**src/rtl/fifo_drain_serializer.sv**
```systemverilog
// fifo_drain_serializer: pops words from the FIFO read port and shifts them out bit-serially.
// Define FIFO_DRAIN_PARITY_EN to append an even-parity bit after each word's data bits.
module fifo_drain_serializer #(
    parameter int DATA_WIDTH = 4,
    parameter bit MSB_FIRST  = 1'b1,
    parameter int CNT_WIDTH  = 8
) (
    input  logic                  clk,
    input  logic                  reset,
    input  logic                  fifo_empty,
    input  logic [DATA_WIDTH-1:0] fifo_dread,
    output logic                  fifo_r_en,
    input  logic                  ser_ready,
    output logic                  ser_valid,
    output logic                  ser_data,
    output logic                  ser_last,
    output logic                  busy,
    output logic [CNT_WIDTH-1:0]  word_count
);
    localparam int BW = $clog2(DATA_WIDTH + 1);
`ifdef FIFO_DRAIN_PARITY_EN
    localparam int NBITS = DATA_WIDTH + 1;
`else
    localparam int NBITS = DATA_WIDTH;
`endif
    localparam logic [BW-1:0] LAST = BW'(NBITS - 1);

    typedef enum logic [1:0] {IDLE, FETCH, SHIFT} state_t;
    state_t                state;
    logic [DATA_WIDTH-1:0] shift_reg;
    logic [BW-1:0]         bit_cnt;
    logic                  head;
    logic                  data_bit;

    assign head = MSB_FIRST ? shift_reg[DATA_WIDTH-1] : shift_reg[0];

`ifdef FIFO_DRAIN_PARITY_EN
    logic parity;
    always_ff @(posedge clk) begin
        if (reset)
            parity <= 1'b0;
        else if (state == FETCH)
            parity <= ^fifo_dread;
    end
    assign data_bit = (bit_cnt == BW'(DATA_WIDTH)) ? parity : head;
`else
    assign data_bit = head;
`endif

    // reset gates the pop so the FIFO is never drained while we are held
    assign fifo_r_en = (state == IDLE) && !fifo_empty && !reset;
    assign ser_valid = state == SHIFT;
    assign busy      = state != IDLE;
    assign ser_last  = ser_valid && (bit_cnt == LAST);
    assign ser_data  = ser_valid && data_bit;

    always_ff @(posedge clk) begin
        if (reset) begin
            state      <= IDLE;
            shift_reg  <= '0;
            bit_cnt    <= '0;
            word_count <= '0;
        end else begin
            case (state)
                IDLE: if (!fifo_empty) state <= FETCH;
                FETCH: begin
                    shift_reg <= fifo_dread;
                    bit_cnt   <= '0;
                    state     <= SHIFT;
                end
                SHIFT: if (ser_ready) begin
                    shift_reg <= MSB_FIRST ? shift_reg << 1 : shift_reg >> 1;
                    bit_cnt   <= bit_cnt + 1'b1;
                    if (ser_last) begin
                        word_count <= word_count + 1'b1;
                        state      <= IDLE;
                    end
                end
                default: state <= IDLE;
            endcase
        end
    end
endmodule
```
**config.mk**
```make
export PLATFORM = ihp-sg13g2
export DESIGN_NAME = fifo_drain_serializer
export DESIGN_NICKNAME = d
export VERILOG_FILES = /design/src/rtl/fifo_drain_serializer.sv
export SDC_FILE = /design/constraint.sdc
export NUM_CORES = 1
export LEC_CHECK = 0
export BUFFER_PORTS_ARGS = -buffer_cell sg13g2_buf_2
export CORE_AREA = 20 20 83 86
export CTS_CLUSTER_SIZE = 6
export DETAILED_ROUTE_END_ITERATION = 7
export DIE_AREA = 0 0 103 106
export HOLD_SLACK_MARGIN = 0.06
export PLACE_DENSITY_LB_ADDON = 0.05
export SETUP_SLACK_MARGIN = 0.5
export SLEW_MARGIN = 10
export SYNTH_ARGS = -nofsm -noshare
export SYNTH_HDL_FRONTEND = slang
export SYNTH_SLANG_ARGS = --single-unit
export TNS_END_PERCENT = 100
```
**constraint.sdc**
```tcl
create_clock -name clk -period 1.5 [get_ports clk]
set_clock_uncertainty 0.05 [all_clocks]
set_input_delay 0.15 -clock clk [delete_from_list [all_inputs] [get_ports clk]]
set_output_delay 0.15 -clock clk [all_outputs]
set_load 0.02 [all_outputs]
```
**ihp-sg13g2_excerpts/config.mk**
```make
# From ihp-sg13g2/config.mk (excerpt)
# The design's config.mk overrides what is set with ?=.
export DONT_USE_CELLS += \
sg13g2_lgcp_1 \
sg13g2_sighold \
sg13g2_slgcp_1 \
sg13g2_dfrbp_2
export IO_PLACER_V ?= Metal2
export IO_PLACER_H ?= Metal3
export CORE_MARGIN ?= 17.5
export PLACE_DENSITY ?= 0.65
export MIN_ROUTING_LAYER    ?= Metal2
export MAX_ROUTING_LAYER    ?= Metal5
```
**ihp-sg13g2_excerpts/tech.lef**
```lef
# From ihp-sg13g2/lef/sg13g2_tech.lef (excerpt)
LAYER Metal2
  TYPE ROUTING ;
  DIRECTION VERTICAL ;
  PITCH 0.48 ;
  WIDTH 0.20 ;
END Metal2
LAYER Metal3
  TYPE ROUTING ;
  DIRECTION HORIZONTAL ;
  PITCH 0.42 ;
  WIDTH 0.20 ;
END Metal3
LAYER Metal4
  TYPE ROUTING ;
  DIRECTION VERTICAL ;
  PITCH 0.48 ;
  WIDTH 0.20 ;
END Metal4
LAYER Metal5
  TYPE ROUTING ;
  DIRECTION HORIZONTAL ;
  PITCH 0.42 ;
  WIDTH 0.20 ;
END Metal5
# From ihp-sg13g2/lef/sg13g2_stdcell.lef (excerpt)
SITE CoreSite
  CLASS CORE ;
  SIZE 0.48 BY 3.78 ;
END CoreSite
```
**ihp-sg13g2_excerpts/setRC.tcl**
```tcl
# From ihp-sg13g2/setRC.tcl (excerpt)
# kohm/um and pF/um, for estimates until the routed wires are extracted.
set_layer_rc -layer Metal2 -resistance 2.53519E-03 -capacitance 1.69121E-04
set_layer_rc -layer Metal3 -resistance 1.54329E-03 -capacitance 1.82832E-04
set_layer_rc -layer Metal4 -resistance 6.31424E-04 -capacitance 1.66454E-04
set_layer_rc -layer Metal5 -resistance 6.84051E-04 -capacitance 8.57431E-05
set_wire_rc -signal -resistance 2.07259E-03 -capacitance 1.73072E-04
set_wire_rc -clock -resistance 2.48603E-03 -capacitance 1.44812E-04
```
**ihp-sg13g2_excerpts/cells.lib**
```liberty
/* Parts of the Liberty data used for synthesis and timing (excerpt, values as in the source). It
   holds, for a selection of cell families, the type with the most instances after synthesis of run
   1. It also covers part of the worst setup path after layout of run 1. Delay tables are given for
   some arcs of that path, cut to the rows and columns near its slews and loads. Everything else is
   left out. */
/* ihp-sg13g2/lib/sg13g2_stdcell_typ_1p20V_25C.lib */
library (sg13g2_stdcell_typ_1p20V_25C) {
  delay_model : table_lookup;
  capacitive_load_unit (1,pf);
  leakage_power_unit : "1pW";
  time_unit : "1ns";
  voltage_unit : "1V";
  nom_temperature : 25;
  nom_voltage : 1.2;
  operating_conditions (sg13g2_stdcell_typ_1p20V_25C) {
    process : 1;
    temperature : 25;
    voltage : 1.2;
  }
  lu_table_template (TIMING_DELAY_7x7ds1) {
    variable_1 : input_net_transition;
    variable_2 : total_output_net_capacitance;
  }
  cell (sg13g2_a21oi_1) {
    area : 9.072;
    cell_leakage_power : 114.477;
    pin (Y) {
      direction : "output";
      function : "!((A1*A2)+B1)";
      max_capacitance : 0.3;
      timing () {
        related_pin : "A1";
        timing_sense : negative_unate;
        timing_type : combinational;
        cell_rise (TIMING_DELAY_7x7ds1) {
          index_1 ("0.0186, 0.0966");
          index_2 ("0.001, 0.0234");
          values ( \
            "0.0469102, 0.178703", \
            "0.0726478, 0.211162" \
          );
        }
      }
    }
    pin (A1) {
      direction : "input";
      capacitance : 0.00301392;
      rise_capacitance : 0.00298592;
      fall_capacitance : 0.00304192;
    }
    pin (A2) {
      direction : "input";
      capacitance : 0.00304949;
      rise_capacitance : 0.00309582;
      fall_capacitance : 0.00300316;
    }
    pin (B1) {
      direction : "input";
      capacitance : 0.00287829;
      rise_capacitance : 0.0029488;
      fall_capacitance : 0.00280779;
    }
  }
  cell (sg13g2_and4_2) {
    area : 16.3296;
    pin (X) {
      direction : "output";
      function : "(A*B*C*D)";
      max_capacitance : 0.6;
      timing () {
        related_pin : "C";
        timing_sense : positive_unate;
        timing_type : combinational;
        cell_rise (TIMING_DELAY_7x7ds1) {
          index_1 ("0.0186, 0.0966, 0.174");
          index_2 ("0.001, 0.0468");
          values ( \
            "0.164102, 0.26281", \
            "0.193103, 0.292539", \
            "0.216531, 0.317117" \
          );
        }
      }
    }
    pin (A) {
      direction : "input";
      capacitance : 0.00237367;
      rise_capacitance : 0.00236495;
      fall_capacitance : 0.0023824;
    }
    pin (B) {
      direction : "input";
      capacitance : 0.00249258;
      rise_capacitance : 0.00253172;
      fall_capacitance : 0.00245345;
    }
    pin (C) {
      direction : "input";
      capacitance : 0.00249039;
      rise_capacitance : 0.00253879;
      fall_capacitance : 0.00244199;
    }
    pin (D) {
      direction : "input";
      capacitance : 0.0024971;
      rise_capacitance : 0.00255491;
      fall_capacitance : 0.00243929;
    }
  }
  cell (sg13g2_dfrbpq_1) {
    area : 48.9888;
    cell_leakage_power : 510.516;
    pin (Q) {
      direction : "output";
      function : "IQ";
      max_capacitance : 0.3;
    }
    pin (CLK) {
      direction : "input";
      capacitance : 0.00276968;
      rise_capacitance : 0.00296935;
      fall_capacitance : 0.00253673;
    }
    pin (D) {
      direction : "input";
      capacitance : 0.00141962;
      rise_capacitance : 0.00140953;
      fall_capacitance : 0.00142972;
    }
    pin (RESET_B) {
      direction : "input";
      capacitance : 0.00508666;
      rise_capacitance : 0.00509659;
      fall_capacitance : 0.00507838;
    }
    ff (IQ,IQN) {
      clear : "RESET_B'";
      clocked_on : "CLK";
      next_state : "D";
    }
  }
  cell (sg13g2_dfrbpq_2) {
    area : 50.8032;
    pin (Q) {
      direction : "output";
      function : "IQ";
      max_capacitance : 0.6;
      timing () {
        related_pin : "CLK";
        timing_sense : non_unate;
        timing_type : rising_edge;
        cell_rise (TIMING_DELAY_7x7ds1) {
          index_1 ("0.0186, 0.0966, 0.174");
          index_2 ("0.001, 0.0468");
          values ( \
            "0.167479, 0.239245", \
            "0.205028, 0.276785", \
            "0.230715, 0.302456" \
          );
        }
      }
    }
    pin (CLK) {
      direction : "input";
      capacitance : 0.00277906;
      rise_capacitance : 0.00297907;
      fall_capacitance : 0.00254571;
    }
    pin (D) {
      direction : "input";
      capacitance : 0.00142328;
      rise_capacitance : 0.00141333;
      fall_capacitance : 0.00143324;
    }
    pin (RESET_B) {
      direction : "input";
      capacitance : 0.00513072;
      rise_capacitance : 0.00514108;
      fall_capacitance : 0.00512209;
    }
    ff (IQ,IQN) {
      clear : "RESET_B'";
      clocked_on : "CLK";
      next_state : "D";
    }
  }
  cell (sg13g2_nor2_1) {
    area : 7.2576;
    cell_leakage_power : 82.9235;
    pin (Y) {
      direction : "output";
      function : "!(A+B)";
      max_capacitance : 0.3;
    }
    pin (A) {
      direction : "input";
      capacitance : 0.00304068;
      rise_capacitance : 0.00301218;
      fall_capacitance : 0.00306918;
    }
    pin (B) {
      direction : "input";
      capacitance : 0.00291906;
      rise_capacitance : 0.00299277;
      fall_capacitance : 0.00284534;
    }
  }
  cell (sg13g2_o21ai_1) {
    area : 9.072;
    cell_leakage_power : 126.64;
    pin (Y) {
      direction : "output";
      function : "!((A1+A2)*B1)";
      max_capacitance : 0.3;
    }
    pin (A1) {
      direction : "input";
      capacitance : 0.00337155;
      rise_capacitance : 0.00346418;
      fall_capacitance : 0.00327892;
    }
    pin (A2) {
      direction : "input";
      capacitance : 0.0033406;
      rise_capacitance : 0.00352754;
      fall_capacitance : 0.00315366;
    }
    pin (B1) {
      direction : "input";
      capacitance : 0.00320963;
      rise_capacitance : 0.00329962;
      fall_capacitance : 0.00311964;
    }
  }
  cell (sg13g2_or4_1) {
    area : 14.5152;
    pin (X) {
      direction : "output";
      function : "(A+B+C+D)";
      max_capacitance : 0.3;
      timing () {
        related_pin : "C";
        timing_sense : positive_unate;
        timing_type : combinational;
        cell_fall (TIMING_DELAY_7x7ds1) {
          index_1 ("0.0186, 0.0966, 0.174");
          index_2 ("0.001, 0.0234");
          values ( \
            "0.166238, 0.252877", \
            "0.191865, 0.279143", \
            "0.213231, 0.301363" \
          );
        }
      }
    }
    pin (A) {
      direction : "input";
      capacitance : 0.00258785;
      rise_capacitance : 0.00260102;
      fall_capacitance : 0.00257468;
    }
    pin (B) {
      direction : "input";
      capacitance : 0.00249715;
      rise_capacitance : 0.00253225;
      fall_capacitance : 0.00246206;
    }
    pin (C) {
      direction : "input";
      capacitance : 0.00246439;
      rise_capacitance : 0.00251537;
      fall_capacitance : 0.00241342;
    }
    pin (D) {
      direction : "input";
      capacitance : 0.00238229;
      rise_capacitance : 0.00248657;
      fall_capacitance : 0.00227801;
    }
  }
  cell (sg13g2_xor2_1) {
    area : 14.5152;
    cell_leakage_power : 184.817;
    pin (X) {
      direction : "output";
      function : "(A^B)";
      max_capacitance : 0.3;
    }
    pin (A) {
      direction : "input";
      capacitance : 0.00574527;
      rise_capacitance : 0.00581365;
      fall_capacitance : 0.00567688;
    }
    pin (B) {
      direction : "input";
      capacitance : 0.00513561;
      rise_capacitance : 0.00521677;
      fall_capacitance : 0.00505445;
    }
  }
}
```
==> Word level (Yosys, flattened, before mapping) <==
Cells that the tools add are included.
{ "op_classes": {"add_sub_neg": 2, "n_eq_ne": 6, "muxes": 8, "n_reduce_logical": 12} }
{ "ops": {"columns": ["operator", "count"], "rows": [
  ["8-bit by 1-bit adder with 8-bit output (second input constant)", 1],
  ["4-bit one-hot mux with 2 select lines", 1],
  ["2-bit 2-to-1 mux", 3],
  ["2-bit one-hot mux with 3 select lines", 1],
  ["3-bit one-hot mux with 2 select lines", 1],
  ["3-bit AND reduction", 2],
  ["1-bit logical AND", 4],
  ["4-bit 2-to-1 mux", 1],
  ["2-bit inequality test (second input constant)", 2],
  ["2-bit nonzero test", 2],
  ["3-bit by 1-bit adder with 3-bit output (second input constant)", 1],
  ["3-bit by 2-bit == test with 1-bit output (second input constant)", 1],
  ["3-bit 2-to-1 mux", 1],
  ["2-bit by 1-bit == test with 1-bit output (second input constant)", 1],
  ["2-bit == test (second input constant)", 1],
  ["1-bit logical NOT", 2],
  ["2-bit logical NOT", 1],
  ["2-bit by 1-bit inequality test with 1-bit output (second input constant)", 1],
  ["2-bit AND reduction", 1]
]} }
{ "word_totals": {"reg_bits": 17, "input_bits": 8, "out_inout_bits": 13, "word_cells": 32} }

==> Depth between registers and ports, before layout <==
Gate-level depths: netlist of run 1.
{ "depth": {"ltp_word": 5, "ltp_mapped": 7, "depth_no_buf": 4} }

==> Worst setup path before layout of run 1 <==
No wires, ideal clock.
{ "synth_path": {"kind": "flip-flop to flip-flop", "start": "register state[1]", "end": "register word_count[7]", "setup_time_ns": 0.126, "arrival_ns": 0.878, "path_slack_ns": 0.445, "path_stages_with_launch": 8, "n_path_buf": 3, "path_cell_list": "dfrbpq_1 -> buf_8 -> and4_1 -> buf_2 -> nand3_1 -> buf_4 -> or4_1 -> a21oi_1"} }
{ "synth_via": {"elab_chain_cells": 3} }
{ "synth_lines": {"columns": ["element", "line", "source"], "rows": [
  ["start: declaration", "29", "state_t state;"],
  ["start signal: assignment", "59", "state <= IDLE;"],
  ["start signal: assignment", "65", "IDLE: if (!fifo_empty) state <= FETCH;"],
  ["start signal: assignment", "69", "state <= SHIFT;"],
  ["2-bit == test (*)", "52, 64", null],
  ["1-bit logical AND", "54", "assign ser_last = ser_valid && (bit_cnt == LAST);"],
  ["3-bit AND reduction (no source line) (*)", null, null],
  ["end signal: assignment", "75", "word_count <= word_count + 1'b1;"],
  ["end: declaration", "18", "output logic [CNT_WIDTH-1:0] word_count"]
]} }
Mark *: on every way between the ends. The rest lies on a longest branch, timed or not.
A chain may end at the register's enable or synchronous reset.

==> Worst setup path after layout of run 1 <==
{ "layout_path": {"start": "register bit_cnt[1]", "end": "register word_count[7]"} }
{ "layout_via": {"elab_chain_cells": 3} }
{ "layout_lines": {"columns": ["element", "line", "source"], "rows": [
  ["start: declaration", "31", "logic [BW-1:0] bit_cnt;"],
  ["start signal: assignment", "73", "bit_cnt <= bit_cnt + 1'b1;"],
  ["3-bit by 2-bit == test with 1-bit output", "54", null],
  ["1-bit logical AND", "54", null],
  ["3-bit AND reduction (no source line)", null, null]
]} }
No other way between the ends.

==> The excerpt's cells in the synthesized netlist of run 1 <==
{ "synth_cells_by_type": {"columns": ["lib_cell", "count", "area_um2"], "rows": [
  ["dfrbpq_1", 17, 832.8],
  ["nor2_1", 11, 79.8],
  ["a21oi_1", 9, 81.6],
  ["xor2_1", 5, 72.6],
  ["o21ai_1", 5, 45.4],
  ["or4_1", 1, 14.5],
  ["other types (22)", 54, 555.2],
  ["total", 102, 1681.9]
]} }

==> Cell delays on the worst setup path of the routed design of run 1 <==
Extracted parasitics: loads include the wires, and delays are computed at the effective capacitance, not at the whole load.
{ "layout_path_start": {"kind": "flip-flop to flip-flop", "launch_clk_at_ns": 0.1854} }
{ "layout_arcs": {"columns": ["lib_cell", "pins", "edge_in_out", "wire_delay_in_ns", "input_transition_ns", "fanout", "output_load_pF", "cell_delay_ns", "t_out_ns"], "rows": [
  ["dfrbpq_2", "CLK -> Q", "rise -> rise", 0.0000, 0.0521, 4, 0.0163, 0.2075, 0.3929],
  ["and4_2", "C -> X", "rise -> rise", 0.0002, 0.0460, 2, 0.0212, 0.2178, 0.6109],
  ["nand3_1", "A -> Y", "rise -> fall", 0.0004, 0.0757, 1, 0.0064, 0.0976, 0.7088],
  ["buf_4", "A -> X", "fall -> fall", 0.0001, 0.0822, 7, 0.0313, 0.1141, 0.8230],
  ["or4_1", "C -> X", "fall -> fall", 0.0003, 0.0389, 1, 0.0035, 0.1825, 1.0058],
  ["a21oi_1", "A1 -> Y", "fall -> rise", 0.0000, 0.0454, 1, 0.0024, 0.0638, 1.0697]
]} }
{ "layout_capture": {"arrival_ns": 1.0697, "required_ns": 1.5127, "path_slack_ns": 0.4430} }

==> results of run 1 <==
per-layer routing:
layer | GRT usage, % | wire, microns
Metal2 | 11.72 | 1853
Metal3 | 7.307 | 1403
Metal4 | 0 | 15
Metal5 | 0 | 0
power breakdown:
part | total, mW | switching, mW | internal [mW]
clock network | 0.175 | 0.103 | 0.0721
logic | 0.103 | 0.0483 | 0.0550
registers | 0.636 | 0.00604 | 0.629
worst max-delay path, delay by kind of cell, from the launching register on:
family / cells / cell delay [ps]
flip-flops: 1 / 210
buffers and inverters: 1 / 110
AND/OR/NAND/NOR: 3 / 500
AO/OA/AOI/OAI: 1 / 60
cells by family after synthesis:
logic type | after synthesis
muxes | 3
DFF | 17
xor gates and xnor gates | 5
other | 1
AOI/OAI and AO/OA | 16
and+or+nand+nor | 50
buffers and inverters | 10
through the flow:
| step | util [%] | instance area [sq um] |
|---|---|---|
| floorplan | - | 1798 |
| global placement | 51.35 | 1938 |
| detailed placement | 51.35 | 1938 |
| CTS | 59.04 | 2228 |
| global route | 62.02 | 2341 |
| finish | 62.02 | 2341 |
what timing repair did:
item | in CTS | in global routing
pin swaps | 6 | 5
hold buffers | 1 | 0
gates cloned | 0 | 0
gates resized for setup | 10 | 12
endpoints found under the setup margin | 13 | 16
endpoints found under the hold margin | 1 | 0
setup buffers | 16 | 4
synthesized netlist by cell type:
library cell and number:
or3_1 2, or2_1 2, buf_2 2, buf_4 1, nor2b_1 3, buf_1 2
a21o_1 2, nor2_1 11, dfrbpq_1 17, nor2b_2 1, nor2_2 1, nor4_1 1
nor3_1 6, nand2b_1 2, inv_1 4, nand3b_1 2, nand2_1 5, xor2_1 5
o21ai_1 5, a21oi_1 9, nand3_1 4, and2_1 3, nand4_1 4, and4_1 2
tiehi 1, mux2_1 3, or4_1 1, buf_8 1
worst min-delay path by stage:
| stage | slack, ps | cells past startpoint | to |
|---|---|---|---|
| floorplan | 160 | 1 | state[0] |
| global placement | 230 | 2 | state[0] |
| detailed placement | 230 | 2 | state[0] |
| CTS | 70 | 2 | state[0] |
| global route | 60 | 2 | state[0] |
| finish | 80 | 2 | state[0] |
area by class of cell:
| cell class | count | area [sq um] |
|---|---|---|
| inverter | 4 | 21.77 |
| clock buffer | 5 | 45.36 |
| timing repair buffer | 45 | 517.1 |
| multi-input combinational | 74 | 776.6 |
| tie | 17 | 123.4 |
| clock inverter | 3 | 16.33 |
| fill | 213 | 1433 |
| sequential | 17 | 840.1 |
==> results.sh, run 1 <==
export IMPL_grt_antenna_before_repair=0
export IMPL_synth_comb_area_leader="simple AND/OR/NAND/NOR gates"
export IMPL_die_w_microns=103
export IMPL_cts_tree="done"
export IMPL_drc_errors=0
export IMPL_final_cell_mix="buf_2, tiehi, buf_1, dfrbpq_1, nor2_1"
export IMPL_crit_arrival_ps=1070
export IMPL_netlist_area_sq_um=1682
export IMPL_diodes=0
export IMPL_whs_ps=78.27
export IMPL_synth_compound_area_share_pct=9.061
export IMPL_gp_congestion=0.4900
export IMPL_cp_required_ps=1510
export IMPL_synth_area_leader_cell="dfrbpq_1"
export IMPL_synthTopCellsByArea="dfrbpq_1, a21oi_1, nor2_1"
export IMPL_grt_first_pass_wirelength_microns=5378
export IMPL_report_final_slew_viol_count=0
export IMPL_crit_path_start="bit_cnt[1]"
export IMPL_grt_pass1_vias=878
export IMPL_yosysSeqAreaShare_pct=49.51
export IMPL_synthMuxAreaShare_pct=3.236
export IMPL_cts_buffer_depth=2
export IMPL_dr_pass1_iters=3
export IMPL_cts_sinks=17
export IMPL_maxCapViolCount=0
export IMPL_leakage_nw=101.5
export IMPL_grt_max_degree=9
export IMPL_synth_cell_types=28
export IMPL_syn_inst=102
export IMPL_slew_limit_headroom_pct=91.92
export IMPL_core_area_sq_um=3774
export IMPL_crit_chain="and4_2, nand3_1, buf_4, or4_1, a21oi_1"
export IMPL_viasPerCell=5.176
export IMPL_worst_path_max_fanout=7
export IMPL_p_total_mw=0.9139
export IMPL_ir_drop_mv=1.915
export IMPL_nets=172
export IMPL_syn_to_final_growth_pct=39.16
export IMPL_numPortBuffers=20
export IMPL_crit_slowest_cell="and4_2"
export IMPL_syn_mean_instance_area_sq_um=16.49
export IMPL_worst_setup_path_start_kind="flip-flop"
export IMPL_yosys_warnings=1
export IMPL_hold_viol=0
export IMPL_status="completed"
export IMPL_layout_commonest_cell="buf_2"
export IMPL_chipHeight_microns=106
export IMPL_tap_cells=0
export IMPL_drv_fanout=0
export IMPL_dp_cells=136
export IMPL_path_clk_slew_ps=50
export IMPL_regToRegSetupSlack_ps=440
export IMPL_tightestPinTransition_ps=202.7
export IMPL_routedWlPerCell_microns=19.84
export IMPL_clkLatencyLatePin_ps=190
export IMPL_dieArea_sq_um=10920
export IMPL_slowest_delay_ps=220
export IMPL_worstSetupEndpoint="word_count[7]"
export IMPL_largest_register_ffs=8
export IMPL_min_path_type="in -> reg"
export IMPL_timing_rr_start="bit_cnt[1]"
export IMPL_cts_htree_levels=2
export IMPL_synth_top_area_share_pct=49.51
export IMPL_cts_buffers=5
export IMPL_gr_total_overflow=0
export IMPL_synthSimpleGateAreaFrac_pct=27.94
export IMPL_via_count=854
export IMPL_detail_route_wirelength_microns=3273
export IMPL_start_util_pct=44.57
export IMPL_reg2reg_to="word_count[7]"
export IMPL_antenna_left=0
export IMPL_p_per_area_nw_per_um2=390.5
export IMPL_io_pins=21
export IMPL_period_minus_slack_ps=1057
export IMPL_layoutNonFillerInstCount=165
export IMPL_track_usage_pct=4.595
export IMPL_root_buffer="buf_2"
export IMPL_layout_setup_ws_ps=443.0
export IMPL_synthXorXnorAreaFrac_pct=4.315
export IMPL_dp_hpwl_microns=2314
export IMPL_setup_viol=0
export IMPL_reg2reg_depth=5
export IMPL_hold_start="reset"
export IMPL_core_rowCount=16
export IMPL_synth_seq_cells=17
export IMPL_tns_ps=0
export IMPL_fmax_ghz=0.9461
export IMPL_first_iter_violations=40
export IMPL_place_ws_ps=278.1
export IMPL_end_kind="flip-flop"
export IMPL_crit_type="reg -> reg"
export IMPL_fin_crit_sh_pct=70.47
export IMPL_grt_setup_unrepaired="true"
export IMPL_layout_drive_gt1_share_pct=27.88
Power figures use the tool's default switching activity.
==> run 2, diff against run 1 <==
==> constraint.sdc (replaced) <==
create_clock -name clk -period 1 [get_ports clk]
set_clock_uncertainty 0.05 [all_clocks]
set_input_delay 0.1 -clock clk [delete_from_list [all_inputs] [get_ports clk]]
set_output_delay 0.1 -clock clk [all_outputs]
set_load 0.02 [all_outputs]
==> run 2 against run 1 <==
  * Critical path depth unchanged
  * Largest cell class is now buffers
  * Utilization up 9.6 points
  * Routed wire length up 13%
  * Via count up 12%
  * Clock-buffer cell count unchanged
  * Critical path type unchanged
  * Highest routed layer unchanged
  * Sequential share of layout area down 4.5 points
  * The flow now finishes with violations (negative hold slack)
  * Hold slack worse by 87 ps
==> results.sh, run 2 (synthesis results as in run 1) <==
export IMPL_status="finished with violations"
export IMPL_failed_checks="negative hold slack"
export IMPL_nets=187
export IMPL_maxCapViolCount=0
export IMPL_drc_errors=0
export IMPL_die_w_microns=103
export IMPL_slew_limit_headroom_pct=92.08
export IMPL_report_final_slew_viol_count=0
export IMPL_grt_first_pass_wirelength_microns=5666
export IMPL_tap_cells=0
export IMPL_crit_chain="and4_1, buf_1, nand4_1, xor2_1, nor2_1"
export IMPL_setup_viol=0
export IMPL_dp_hpwl_microns=2451
export IMPL_place_ws_ps=-15.41
export IMPL_leakage_nw=89.40
export IMPL_cts_buffer_depth=2
export IMPL_start_util_pct=44.57
export IMPL_fmax_ghz=1.001
export IMPL_worst_path_max_fanout=5
export IMPL_p_per_area_nw_per_um2=525.7
export IMPL_crit_type="reg -> reg"
export IMPL_viasPerCell=5.317
export IMPL_whs_ps=-8.787
export IMPL_grt_max_degree=9
export IMPL_path_clk_slew_ps=60
export IMPL_hold_viol=1
export IMPL_cts_htree_levels=2
export IMPL_grt_antenna_before_repair=0
export IMPL_ir_drop_mv=7.696
export IMPL_min_path_type="in -> reg"
export IMPL_end_kind="flip-flop"
export IMPL_track_usage_pct=4.807
export IMPL_routedWlPerCell_microns=20.46
export IMPL_diodes=0
export IMPL_dr_pass1_iters=4
export IMPL_tightestPinTransition_ps=198.6
export IMPL_chipHeight_microns=106
export IMPL_antenna_left=0
export IMPL_largest_register_ffs=8
export IMPL_via_count=957
export IMPL_grt_pass1_vias=964
export IMPL_core_area_sq_um=3774
export IMPL_worst_setup_path_start_kind="flip-flop"
export IMPL_crit_arrival_ps=1020
export IMPL_slowest_delay_ps=200
export IMPL_drv_fanout=0
export IMPL_cp_required_ps=1020
export IMPL_first_iter_violations=56
export IMPL_cts_tree="done"
export IMPL_cts_sinks=17
export IMPL_final_cell_mix="buf_2, buf_1, tiehi, buf_8, nor2_1"
export IMPL_syn_to_final_growth_pct=60.63
export IMPL_fin_crit_sh_pct=99.93
export IMPL_grt_setup_unrepaired="true"
export IMPL_clkLatencyLatePin_ps=190
export IMPL_layout_commonest_cell="buf_2"
export IMPL_dieArea_sq_um=10920
export IMPL_core_rowCount=16
export IMPL_layout_setup_ws_ps=0.7493
export IMPL_gr_total_overflow=0
export IMPL_gp_congestion=0.4684
export IMPL_numPortBuffers=20
export IMPL_cts_buffers=5
export IMPL_layout_drive_gt1_share_pct=35.00
export IMPL_root_buffer="buf_2"
export IMPL_crit_slowest_cell="dfrbpq_2"
export IMPL_detail_route_wirelength_microns=3683
export IMPL_period_minus_slack_ps=999.3
export IMPL_io_pins=21
==> run 2: power by group <==
part	internal (mW)	switching (mW)
logic	0.120	0.0825
registers	0.945	0.0105
clock network	0.108	0.154
==> run 2: what timing repair did <==
action,CTS,global route
pin swaps,12,5
endpoints found under the setup margin,30,30
gates resized for setup,39,14
hold endpoints to repair,4,4
setup buffers,15,8
cloned,0,0
==> run 2: final timing paths <==
check	start	end	slack (ps)	depth (start not counted)
setup / recovery	bit_cnt[1]	word_count[3]	0.7	5
hold / removal	fifo_empty	state[0]	-9	2
setup reg to reg	bit_cnt[1]	word_count[3]	0.7	5
hold reg to reg	shift_reg[3]	shift_reg[3]	280	2
==> run 2: through the flow <==
stage,setup TNS [ps],utilization [%],power [mW],cell area (sq um),instances
final,0,71.59,1.420,2702,180
after global routing,-558.7,71.59,1.474,2702,180
after CTS,-0.1372,65.96,1.399,2489,172
after detailed placement,-15.41,54.23,1.081,2047,149
after global placement,0,54.23,1.079,2047,149
after floorplan,-45.43,-,1.048,1825,118
==> run 2: routing by layer <==
layer,GRT usage (%),share of wire (%),vias to the layer above,routed length (microns)
Metal4,0,4.1,0,151
Metal1,-,-,501,-
Metal2,13.20,58,422,2123
Metal3,6.978,38,34,1409
Metal5,0,0,-,0
==> run 2: final cells by class <==
class / count / area, sq um
Clock buffer: 5 / 45.36
Clock inverter: 3 / 16.33
Fill cell: 186 / 1072
Inverter: 4 / 23.59
Multi-Input combinational cell: 74 / 783.8
Sequential cell: 17 / 849.1
Tie cell: 17 / 123.4
Timing Repair Buffer: 60 / 860.0
==> run 2: critical path: cells and delay by family, from the launching register on <==
family	cells	cell delay (ps)
and+or+nand+nor	3	370
DFF	1	200
buffers and inverters	1	130
xor gates and xnor gates	1	120
==> run 3, diff against run 2 <==
==> constraint.sdc (replaced) <==
create_clock -name clk -period 0.8 [get_ports clk]
set_clock_uncertainty 0.05 [all_clocks]
set_input_delay 0.08 -clock clk [delete_from_list [all_inputs] [get_ports clk]]
set_output_delay 0.08 -clock clk [all_outputs]
set_load 0.02 [all_outputs]
==> run 3 against run 2 <==
  * The run ends with negative hold slack, negative setup slack unresolved
  * Final cell count rose by 3.3%
  * Hold slack worse by 33 ps
  * Global-route usage grew 0.29 points
  * Register-to-register slack got worse by 240 ps
  * Maximum frequency decreased by 3.5%
  * Clock power up 30%
  * Total power is 27% higher
  * Utilization grew 7.1 points
  * Sequential cell count did not move
  * Sequential power grew 25%
  * Via count fell by 0.84%
  * Design area up 9.9%
==> results.sh, run 3 (synthesis results as in run 1) <==
export IMPL_status="finished with violations"
export IMPL_failed_checks="negative hold slack, negative setup slack"
export IMPL_period_minus_slack_ps=1035
export IMPL_syn_to_final_growth_pct=76.48
export IMPL_drv_fanout=0
export IMPL_core_rowCount=16
export IMPL_chipHeight_microns=106
export IMPL_grt_pass1_vias=967
export IMPL_p_comb_share_pct=15.3
export IMPL_p_sw_mw=0.3355
export IMPL_worst_path_max_fanout=4
export IMPL_layout_drive_gt1_share_pct=45.70
export IMPL_place_ws_ps=-178.6
export IMPL_grt_max_degree=9
export IMPL_layout_setup_ws_ps=-235.0
export IMPL_io_pins=21
export IMPL_viasPerCell=5.102
export IMPL_whs_ps=-41.72
export IMPL_cts_htree_levels=2
export IMPL_cp_required_ps=810
export IMPL_via_count=949
export IMPL_routedWlPerCell_microns=21.22
export IMPL_maxCapViolCount=0
export IMPL_layout_commonest_cell="buf_2"
export IMPL_diodes=0
export IMPL_p_int_mw=1.475
export IMPL_dr_pass1_iters=4
export IMPL_gp_congestion=0.5033
export IMPL_n_fill_cell=159
export IMPL_track_usage_pct=5.096
export IMPL_final_cell_mix="buf_2, buf_1, buf_8, tiehi"
export IMPL_end_kind="flip-flop"
export IMPL_dp_cells=167
export IMPL_grt_antenna_before_repair=0
export IMPL_root_buffer="buf_2"
export IMPL_final_util_pct=78.65
export IMPL_die_w_microns=103
export IMPL_min_path_type="in -> reg"
export IMPL_regToRegSetupSlack_ps=-230
export IMPL_clkLatencyLatePin_ps=200
export IMPL_largest_register_ffs=8
export IMPL_reg2reg_depth=6
export IMPL_crit_path_start="state[0]"
export IMPL_worstSetupEndpoint="word_count[7]"
export IMPL_layoutNonFillerInstCount=186
export IMPL_report_final_slew_viol_count=0
export IMPL_tns_ps=-2845
export IMPL_dp_hpwl_microns=2566
export IMPL_worst_setup_path_start_kind="flip-flop"
export IMPL_first_iter_violations=55
export IMPL_leakage_nw=83.56
export IMPL_crit_type="reg -> reg"
export IMPL_ir_drop_mv=7.634
export IMPL_core_area_sq_um=3774
export IMPL_nets=193
export IMPL_cts_buffers=5
export IMPL_gr_total_overflow=0
export IMPL_cts_tree="done"
export IMPL_grt_first_pass_wirelength_microns=6084
export IMPL_numPortBuffers=20
export IMPL_reg2reg_to="word_count[7]"
export IMPL_slew_limit_headroom_pct=94.70
export IMPL_tap_cells=0
export IMPL_start_util_pct=44.57
export IMPL_hold_viol=1
export IMPL_dieArea_sq_um=10920
export IMPL_seqPwrFrac_pct=65.9
export IMPL_cts_sinks=17
export IMPL_p_per_area_nw_per_um2=610.0
export IMPL_switching_share_pct=18.53
export IMPL_drc_errors=0
export IMPL_fmax_ghz=0.9662
export IMPL_grt_setup_unrepaired="true"
export IMPL_clkPwrFrac_pct=18.8
export IMPL_fin_crit_sh_pct=129.4
export IMPL_detail_route_wirelength_microns=3947
export IMPL_antenna_left=0
export IMPL_path_clk_slew_ps=70
export IMPL_cts_buffer_depth=2
export IMPL_tightestPinTransition_ps=132.8
export IMPL_crit_arrival_ps=1050
export IMPL_setup_viol=21
export IMPL_timing_rr_start="state[0]"
==> run 3: layer usage <==
metal	vias to the layer above	global-route usage [%]	routed length, microns
Metal1	514	-	-
Metal2	415	13.61	2295
Metal3	20	7.670	1554
Metal4	0	0	97
Metal5	-	0	0
==> run 3: area by class of cell <==
cell class | instances | area, sq um | area share, %
tie | 17 | 123.4 | 4.156
clock inverter | 3 | 16.33 | 0.5501
timing repair buffer | 66 | 1051 | 35.39
multi-input combinational | 74 | 858.2 | 28.91
inverter | 4 | 23.59 | 0.7946
sequential | 17 | 851.0 | 28.67
clock buffer | 5 | 45.36 | 1.528
==> run 3: timing repair <==
item / CTS / global route
pin swaps: 11 / 9
setup buffers: 9 / 2
resized for setup: 51 / 21
hold endpoints to repair: 5 / 5
endpoints found under the setup margin: 30 / 30
==> run 3: power by group through the flow <==
stage	Sequential [mW]	Clock, mW	Combinational [mW]
2_1_floorplan	1.21	0	0.106
3_3_place_gp	1.21	0	0.149
3_5_place_dp	1.21	0	0.153
4_1_cts	1.19	0.351	0.234
5_1_grt	1.19	0.381	0.297
6_report	1.19	0.340	0.277
==> run 3: worst max-delay path, stage by stage (launching register included) <==
cell and delay [ps]:
dfrbpq_2 230, buf_4 90, nor2_2 60, nand3_1 140
buf_1 110, or4_1 160, a21oi_1 80
==> run 3: metrics by stage <==
step / instance area, sq um / hold slack (ps) / total power [mW]
CTS: 2812 / -44.75 / 1.777
floorplan: 1840 / 88.72 / 1.311
global route: 2968 / -55.18 / 1.871
detailed placement: 2197 / 170.2 / 1.363
global placement: 2197 / 162.0 / 1.358
finish: 2968 / -41.72 / 1.811
==> run 3: worst min path at each step <==
stage               startpoint  endpoint  slack [ps]  depth (start not counted)
floorplan           fifo_empty  state[0]          90                          1
global placement    fifo_empty  state[0]         160                          2
detailed placement  fifo_empty  state[0]         170                          2
CTS                 fifo_empty  state[0]         -40                          2
global route        fifo_empty  state[0]         -60                          2
finish              fifo_empty  state[0]         -40                          2
